File: src/rtl/seq_cska_add64_pkg.sv
// seq_cska_add64_pkg: shared types and helpers for the sequential carry-skip adder.
//   state_t  : controller FSM states (IDLE, RUN, DONE)
//   SKIP_W   : width of one carry-skip block inside the adder slice
//   width_ok : true when the operand width splits evenly into slices
package seq_cska_add64_pkg;

    typedef enum logic [1:0] {
        IDLE = 2'd0,
        RUN  = 2'd1,
        DONE = 2'd2
    } state_t;

    localparam int SKIP_W = 4;

    function automatic bit width_ok(input int op_w, input int slice_w);
        return (slice_w > 0) && (op_w >= slice_w) && ((op_w % slice_w) == 0);
    endfunction

endpackage

File: src/rtl/seq_cska_add64_cska_slice.sv
// cska_slice: combinational W-bit carry-skip adder with carry-in and carry-out.
//   i_a, i_b : W-bit addends
//   i_cin    : carry into bit 0
//   o_sum    : W-bit sum
//   o_cout   : carry out of bit W-1
// The slice is cut into BLK-bit blocks. Each block ripples internally; when
// every bit of a block propagates, the block carry-in skips straight to the
// block output instead of waiting for the ripple.
module cska_slice
    import seq_cska_add64_pkg::*;
#(
    parameter int W   = 16,
    parameter int BLK = SKIP_W
) (
    input  logic [W-1:0] i_a,
    input  logic [W-1:0] i_b,
    input  logic         i_cin,
    output logic [W-1:0] o_sum,
    output logic         o_cout
);

    localparam int NBLK = W / BLK;

    logic [W-1:0] w_sum;
    logic         w_c;
    logic         w_bcin;
    logic         w_pall;
    logic         w_p;

    always_comb begin
        w_sum  = '0;
        w_c    = i_cin;
        w_bcin = 1'b0;
        w_pall = 1'b0;
        w_p    = 1'b0;
        for (int k = 0; k < NBLK; k++) begin
            w_bcin = w_c;
            w_pall = 1'b1;
            for (int j = 0; j < BLK; j++) begin
                w_p                = i_a[k*BLK+j] ^ i_b[k*BLK+j];
                w_sum[k*BLK+j]     = w_p ^ w_c;
                w_c                = (i_a[k*BLK+j] & i_b[k*BLK+j]) | (w_p & w_c);
                w_pall             = w_pall & w_p;
            end
            // skip mux: a fully propagating block passes its carry-in through
            w_c = w_pall ? w_bcin : w_c;
        end
    end

    assign o_sum  = w_sum;
    assign o_cout = w_c;

endmodule

File: src/rtl/seq_cska_add64.sv
// seq_cska_add64: multi-cycle unsigned adder, one SLICE_W-bit carry-skip slice per clock.
//   i_clk        : clock, rising edge
//   i_rst_n      : synchronous active-low reset
//   i_in_valid   : operands present          o_in_ready  : can accept operands
//   i_a, i_b     : OP_WIDTH-bit operands      i_cin       : carry into bit 0
//   o_out_valid  : result present             i_out_ready : downstream takes result
//   o_out_sum    : OP_WIDTH+1-bit sum, MSB is the final carry-out
//   o_busy       : high while computing or holding a result
// Operands are shifted right one slice per RUN cycle so the slice always sees
// the low SLICE_W bits; the result is shifted in from the top so that after
// NSLICE cycles slice k sits at bits [k*SLICE_W +: SLICE_W].
module seq_cska_add64
    import seq_cska_add64_pkg::*;
#(
    parameter int OP_WIDTH = 64,
    parameter int SLICE_W  = 16
) (
    input  logic                i_clk,
    input  logic                i_rst_n,
    input  logic                i_in_valid,
    output logic                o_in_ready,
    input  logic [OP_WIDTH-1:0] i_a,
    input  logic [OP_WIDTH-1:0] i_b,
    input  logic                i_cin,
    output logic                o_out_valid,
    input  logic                i_out_ready,
    output logic [OP_WIDTH:0]   o_out_sum,
    output logic                o_busy
);

    localparam int NSLICE = OP_WIDTH / SLICE_W;
    localparam int IW     = (NSLICE > 1) ? $clog2(NSLICE) : 1;
    localparam logic [IW-1:0] LAST = IW'(NSLICE - 1);

    if (!width_ok(OP_WIDTH, SLICE_W)) begin : g_bad_width
        $error("seq_cska_add64: OP_WIDTH must be a non-zero multiple of SLICE_W");
    end

    state_t                r_state;
    state_t                w_next;
    logic [OP_WIDTH-1:0]   r_a;
    logic [OP_WIDTH-1:0]   r_b;
    logic [OP_WIDTH-1:0]   r_res;
    logic                  r_carry;
    logic [IW-1:0]         r_idx;
    logic                  r_out_valid;
    logic [OP_WIDTH:0]     r_out_sum;
    logic [SLICE_W-1:0]    w_s;
    logic                  w_co;

    cska_slice #(
        .W   (SLICE_W),
        .BLK (SKIP_W)
    ) u_slice (
        .i_a    (r_a[SLICE_W-1:0]),
        .i_b    (r_b[SLICE_W-1:0]),
        .i_cin  (r_carry),
        .o_sum  (w_s),
        .o_cout (w_co)
    );

    always_ff @(posedge i_clk) begin
        if (!i_rst_n)
            r_state <= IDLE;
        else
            r_state <= w_next;
    end

    always_comb begin
        w_next = r_state;
        unique case (r_state)
            IDLE:    w_next = i_in_valid ? RUN : IDLE;
            RUN:     w_next = (r_idx == LAST) ? DONE : RUN;
            DONE:    w_next = i_out_ready ? IDLE : DONE;
            default: w_next = IDLE;
        endcase
    end

    always_comb begin
        o_in_ready = (r_state == IDLE) & i_rst_n;
        o_busy     = (r_state == RUN) | (r_state == DONE);
    end

    always_ff @(posedge i_clk) begin
        if (!i_rst_n) begin
            r_a         <= '0;
            r_b         <= '0;
            r_res       <= '0;
            r_carry     <= 1'b0;
            r_idx       <= '0;
            r_out_valid <= 1'b0;
            r_out_sum   <= '0;
        end else begin
            unique case (r_state)
                IDLE: begin
                    if (i_in_valid) begin
                        r_a     <= i_a;
                        r_b     <= i_b;
                        r_carry <= i_cin;
                        r_idx   <= '0;
                        r_res   <= '0;
                    end
                end
                RUN: begin
                    r_a     <= r_a >> SLICE_W;
                    r_b     <= r_b >> SLICE_W;
                    r_carry <= w_co;
                    r_res   <= {w_s, r_res[OP_WIDTH-1:SLICE_W]};
                    r_idx   <= (r_idx == LAST) ? '0 : r_idx + 1'b1;
                    if (r_idx == LAST) begin
                        r_out_valid <= 1'b1;
                        r_out_sum   <= {w_co, w_s, r_res[OP_WIDTH-1:SLICE_W]};
                    end
                end
                DONE: begin
                    if (i_out_ready)
                        r_out_valid <= 1'b0;
                end
                default: ;
            endcase
        end
    end

    assign o_out_valid = r_out_valid;
    assign o_out_sum   = r_out_sum;

endmodule

File: config.mk
export PLATFORM = ihp-sg13g2
export DESIGN_NAME = seq_cska_add64
export DESIGN_NICKNAME = d
export VERILOG_FILES = /design/src/rtl/seq_cska_add64_pkg.sv /design/src/rtl/seq_cska_add64_cska_slice.sv /design/src/rtl/seq_cska_add64.sv
export SDC_FILE = /design/constraint.sdc
export NUM_CORES = 1
export LEC_CHECK = 0
export BUFFER_PORTS_ARGS = -buffer_cell sg13g2_buf_4
export CAP_MARGIN = 20
export CELL_PAD_IN_SITES_DETAIL_PLACEMENT = 0
export CELL_PAD_IN_SITES_GLOBAL_PLACEMENT = 2
export CORE_MARGIN = 20
export CORE_UTILIZATION = 40
export CTS_CLUSTER_SIZE = 4
export DETAILED_ROUTE_END_ITERATION = 12
export PLACE_DENSITY = 0.91
export SETUP_SLACK_MARGIN = 0.2
export SLEW_MARGIN = 20
export SYNTH_ARGS = -nofsm -noshare
export SYNTH_HDL_FRONTEND = slang
export SYNTH_SLANG_ARGS = --single-unit
File: constraint.sdc
create_clock -name i_clk -period 3.5 [get_ports i_clk]
set_input_delay 0.35 -clock i_clk [delete_from_list [all_inputs] [get_ports i_clk]]
set_output_delay 0.35 -clock i_clk [all_outputs]
set_load 0.02 [all_outputs]
==> results of run 1 <==
[stage by stage]
step,area [µm²],std cells
after floorplan,23100,1538
after global placement,26200,1760
after detailed placement,26200,1760
after CTS,29800,1842
after global routing,29800,1842
final,29800,1842
[report_power, final]
group / internal [µW] / switching (µW) / total [µW]
logic: 234 / 297 / 532
clock network: 3330 / 1160 / 4490
registers: 4000 / 69.9 / 4070
total: 7560 / 1530 / 9090
[critical path: stages (launching register included)]
cell      delay, ns
dfrbpq_1       0.21
o21ai_1        0.19
a21o_1         0.17
nand3_1        0.17
a221oi_1       0.41
or4_2          0.25
a22oi_1        0.09
nor4_2         0.33
a21oi_2        0.15
xnor2_1        0.13
o21ai_1        0.10
[cell usage in the layout (no fill, tap or decap)]
master	Yosys	layout
and3_1	2	2
a22oi_1	142	142
buf_1	116	140
buf_8	0	1
xor2_1	10	10
a221oi_1	26	26
nand3_1	8	8
o21ai_1	190	190
dfrbpq_1	247	247
a21o_1	7	7
a21oi_1	80	80
tiehi	1	247
nand4_1	5	5
nor2b_1	1	1
nor3_1	9	9
nand2_1	45	45
or4_2	1	1
buf_2	3	1
nand2b_1	147	147
nor2_1	97	97
buf_16	0	80
nor4_2	1	1
nand3b_1	1	1
or2_1	5	5
or3_1	1	1
a21oi_2	1	1
and2_1	12	12
inv_1	113	114
mux2_1	1	1
nand2_2	1	1
buf_4	0	200
xnor2_1	19	19
[sequential cells by signal (all words and copies together) (netlist names)]
signal       count
o_out_sum       65
r_a             64
r_b             64
r_res           48
r_idx            2
r_state          2
o_out_valid      1
r_carry          1
[path summary, 6_finish.rpt]
check                        startpoint                    endpoint  slack (ns)  cells past startpoint
max                 r_a[0]$_SDFFE_PN0P_      r_res[62]$_SDFFE_PN0P_        1.17                     10
min reg2reg  o_out_sum[51]$_SDFFE_PN0P_  o_out_sum[51]$_SDFFE_PN0P_        0.29                      2
max reg2reg         r_a[0]$_SDFFE_PN0P_      r_res[62]$_SDFFE_PN0P_        1.17                     10
min                             i_b[53]        r_b[53]$_SDFFE_PN0P_        0.16                      3
[cells by family after synthesis]
| group | synth area share, % |
|---|---|
| AOI/OAI and AO/OA | 21.0 |
| and+or+nand+nor | 13.3 |
| xor gates and xnor gates | 1.97 |
| other | 0.0340 |
| buffers and inverters | 6.96 |
| DFF | 56.7 |
| muxes | 0.0850 |
[cell type report]
type	count	area, µm²	area share [%]
tie	247	1790	6.01
clock buffer	81	3650	12.2
sequential	247	12100	40.5
multi-input combinational	812	7750	26.0
inverter	113	615	2.06
timing repair buffer	341	3930	13.2
clock inverter	1	5.44	0.0182
[layer usage]
metal / GRT usage, % / up-vias
Metal1: - / 5476
Metal2: 20.5 / 4413
Metal3: 14.2 / 100
Metal4: 0 / 4
Metal5: 0 / -
==> results.md, run 1 <==
* Outcome: finished with violations
* Failing checks: fanout limit
* DIE HEIGHT at 271 µm
* Synth Register Bits at 247
* Max-fanout violation count at 1
* FILL cells at 2816
* # diodes at 0
* WL Metal4 at 446 µm
* Clk slew on worst S/H paths at 0.02 ns
* Avg Inst Size Synth at 16.5 µm²
* CTS tree: built
* Netlist cell types at 29
* Share of post-route cells with drive strength above 1 at 15.5%
* Drc violations at 0
* Final setup TNS at 0 ns
* Worst endpoint data arrival time at 2.58 ns
* Ys flop type: dfrbpq_1
* Final Critical Period at 2.33 ns
* 1st-iter DRT viols at 425
* Ports at 201
* Synth top area cells: dfrbpq_1 (57%), o21ai_1 (8.1%), a22oi_1 (7.2%)
* WS Path Type: register to register
* Vias/cell at 5.43
* Post-synthesis sequential area ratio at 56.7%
* Fin util at 57.1%
* DRT Metal2 WL at 25300 µm
* First drt pass iteration count at 4
* Nets at 1974
* Leak at 1.62 µW
* Metal3 Wirelength at 21900 µm
* RSZ-0062 raised after global routing: no
* Highest routed layer: Metal5
* Vias in the first global route at 10500
* Gr usage total at 8.53%
* Core ar. at 52300 µm²
* Synth Instances at 1292
* Power Dens Cells at 304 nW/µm²
* Top cells by count, synth: dfrbpq_1 (247), o21ai_1 (190), nand2b_1 (147)
* Final period utilization at 66.7%
* CP startpoint kind: register
* Setup WS pre-CTS at 1.19 ns
* Max-slew violations at 0
* Nature of the critical path endpoint: register
* Longest Clk Path Bufs at 3
* Final setup violation count at 0
* CTS Buf Count at 79
* Setup ws final at 1.17 ns
* Initial Utilization at 40.8%
* Post-DP HPWL at 38000 µm
* Critical path fanouts, max at 5
* Well tap count at 0
* Fin Hold WS at 0.155 ns
* First-pass GRT wire length at 72800 µm
* Maximum Capacitance Violations at 0
* Number of port buffers at 200
* H-tree Lvls at 4
* Root Buffer: buf_8
* Grt total ovfl at 0
* Largest net degree at the start of global routing at 17
* Row count at 60
* Post-CTS setup buffer count at 0
* Final Hold Fails at 0
* Ys Warns at 1
* DR vias at 9993
* Worst-margin pin slew at 0.483 ns
* Antenna violations before repair at 0
* WL/cell at 25.9 µm
* Gp weighted congestion at 0.549
* Worst vdd ir at 16500 µV
* Final Power at 9090 µW
* Insertion delay to the later sink of the worst-skew pair at 0.39 ns
* Area grow syn2layout at 39.8%
* Fmax at 428 MHz
* Required time of the critical path at 3.74 ns
* Synth top area share at 56.7%
* Normalized max-slew margin at 80.7%
* Most common cell in the netlist: dfrbpq_1
* PostCTS Resize Cnt at 0
* Die Width at 271 µm
* Area of the die at 73400 µm²
* Post-Route WL at 47600 µm
* Post-synthesis cell area at 21300 µm²
* Class of the worst hold path: primary input to register
* Post-route antenna net violation count at 0
* Leading area contributor after synthesis: dfrbpq_1
* Post-CTS Hold Buffers at 0
* Clock sink total at 247
* Clk_skew at 0.00577 ns
No activity file was read; power rests on OpenSTA's default activity.
==> inputs of run 2 (changes only) <==
Settings changed: ABC_AREA set to 1, CORE_UTILIZATION 40 to 34, PLACE_DENSITY 0.91 to 0.83.
Clock period 3.5 ns to 2.06 ns, I/O delays scaled along.
==> results.md, run 2 <==
* Well tap count at 0
* Most frequent cells in the layout: tiehi (247), dfrbpq_1 (244), buf_4 (201)
* Post-Route WL at 47700 µm
* Worst-margin pin slew at 0.342 ns
* Nature of the critical path endpoint: register
* Ys Warns at 1
* Die Width at 283 µm
* Worst endpoint data arrival time at 2.23 ns
* Failing checks: fanout limit
* Avg Inst Size Synth at 17.5 µm²
* FF+latch area at 12100 µm²
* 1st-iter DRT viols at 408
* Clock sink total at 247
* Top cells by count, synth: dfrbpq_1 (247), nor2_1 (147), nand2_1 (142)
* Ys flop type: dfrbpq_1
* Gp weighted congestion at 0.539
* Insertion delay to the later sink of the worst-skew pair at 0.39 ns
* Netlist cell types at 21
* First drt pass iteration count at 4
* Outcome: finished with violations
* Synth top area share at 60.5%
* Required time of the critical path at 2.31 ns
* CTS tree: built
* Root Buffer: buf_8
* Post-synthesis cell area at 20000 µm²
* Synth top area cells: dfrbpq_1 (60%), a221oi_1 (6.5%), nor2_1 (5.3%)
* RSZ-0062 raised after global routing: yes
* Leading area contributor after synthesis: dfrbpq_1
* Launch point of the critical path: r_a[0]$_SDFFE_PN0P_
* Fmax at 505 MHz
* CP startpoint kind: register
* Final setup violation count at 0
* Antenna violations before repair at 0
* Worst R2R Path Depth at 32
* Synth Register Bits at 247
* Gr usage total at 7.81%
* Cell mode on critical path: nand2_2
* Final period utilization at 96.2%
* Leak at 1.98 µW
* Area grow syn2layout at 47.5%
* Clk slew on worst S/H paths at 0.02 ns
* Setup ws final at 0.0786 ns
* Fin util at 51.1%
* Max-fanout violation count at 1
* Vias in the first global route at 10000
* Initial Utilization at 34.7%
* Post-DP HPWL at 37900 µm
* Largest net degree at the start of global routing at 17
* Critical path fanouts, max at 3
* FILL cells at 3268
* Most common cell in the netlist: dfrbpq_1
* Class of the worst hold path: primary input to register
* CP endpoint: o_out_sum[62]$_SDFFE_PN0P_
* Grt total ovfl at 0
* Worst vdd ir at 8950 µV
* DR vias at 9227
* Row count at 63
* Share of post-route cells with drive strength above 1 at 18.3%
* Area of the die at 79800 µm²
* Drc violations at 0
* Max FFs per register at 65
* Most common cell after layout, fill and taps aside: tiehi
* Vias/cell at 5.17
* Post-synthesis sequential area ratio at 60.5%
* Max-slew violations at 0
* Final Critical Period at 1.98 ns
* Slowest cell on the critical path: dfrbpq_2
* Power Dens Cells at 515 nW/µm²
* Nets at 1911
* WL/cell at 26.7 µm
* H-tree Lvls at 4
* Clk_skew at 0.00601 ns
* # diodes at 0
* Post-route antenna net violation count at 0
* Worst r2r src: r_a[0]$_SDFFE_PN0P_
* Worst reg-to-reg setup slack at 0.08 ns
* First-pass GRT wire length at 71300 µm
* Synth Instances at 1141
* Number of port buffers at 200
* Core ar. at 57700 µm²
* CTS Buf Count at 79
* Ports at 201
* Capturing point of the worst reg2reg path: o_out_sum[62]$_SDFFE_PN0P_
* WS Path Type: register to register
* Worst path max stage delay at 0.18 ns
* DIE HEIGHT at 283 µm
* Setup WS pre-CTS at -0.0422 ns
* Longest Clk Path Bufs at 3
* Multi-input logic area at 6850 µm²
* Normalized max-slew margin at 86.4%
* Maximum Capacitance Violations at 0
* Final Hold Fails at 0
[run 2: changes by cell type in the layout (fill, tap and decap cells not counted), sizes merged, moves of 19 or more]
cell         delta
nor2b          +69
nand2b        -143
xnor2          -19
dlygate4sd3    +33
o21ai          -76
a22oi         -100
inv            -38
a21oi          -43
nand2         +126
a221oi         +63
nor2           +51
nand3          +27
buf            +28
[run 2: cells by family after synthesis]
group           after synthesis  synth area share [%]
buf+inv                     161                  5.27
other cells                   1                0.0363
compound gates              283                  15.7
flops                       247                  60.5
xor+xnor                     18                  1.31
simple gates                431                  17.2
[run 2: power breakdown]
| part | internal [µW] | switching (µW) | total, µW |
|---|---|---|---|
| Combinational | 328 | 385 | 713 |
| Clock | 5690 | 2020 | 7700 |
| Sequential | 6700 | 73.0 | 6780 |
| Total | 12700 | 2470 | 15200 |
[run 2: worst min-delay path by stage]
stage / from / end / slack [ns] / cells after the start
floorplan: r_idx[1]$_SDFFE_PN0P_ / r_idx[1]$_SDFFE_PN0P_ / 0.26 / 2
global placement: r_idx[1]$_SDFFE_PN0P_ / r_idx[1]$_SDFFE_PN0P_ / 0.28 / 2
detailed placement: r_idx[1]$_SDFFE_PN0P_ / r_idx[1]$_SDFFE_PN0P_ / 0.28 / 2
CTS: i_b[38] / r_b[38]$_SDFFE_PN0P_ / 0.01 / 3
global route: i_in_valid / r_state[0]$_SDFF_PN0_ / 0.008 / 3
finish: i_in_valid / r_state[0]$_SDFF_PN0_ / 0.04 / 3
[run 2: cell type report]
class,instances,share of cell area (%)
flip-flops and latches,247,41.0
multi-input cells,732,23.2
repair buffers,396,15.7
clock buffers,87,12.5
tie cells,247,6.07
inverters,75,1.43
clock inverters,1,0.0184
[run 2: routing by layer]
layer   global-route usage, %  wire length, µm  up-vias
Metal1                      -                -     5141
Metal2                   19.1            25300     3979
Metal3                   12.8            21500      107
Metal4                 0.0644              870        0
Metal5                      0                0        -
[run 2: critical path: cells and delay by family (launching register included)]
kind,cells,cell delay [ns]
compound gates,4,0.33
simple gates,27,1.26
flops,1,0.18
buf+inv,1,0.07
[run 2: per-stage QoR]
stage	instance area, µm²	hold slack (ns)	setup TNS, ns	instances	total power (µW)
global placement	25100	0.275	0	1642	7480
detailed placement	25100	0.276	-0.0722	1642	7490
finish	29500	0.0396	0	1785	15200
CTS	29400	0.0140	0	1774	15300
global route	29500	0.00845	-0.803	1785	15600
floorplan	21800	0.264	0	1387	7160
[run 2: repair_timing]
| item | in CTS | in global routing |
|---|---|---|
| hold buffers | 33 | 0 |
| pin swaps | 2 | 1 |
| hold endpoints to repair | 33 | 0 |
| setup buffers | 11 | 11 |
| gates resized for setup | 1 | 1 |
| endpoints found under the setup margin | 8 | 13 |
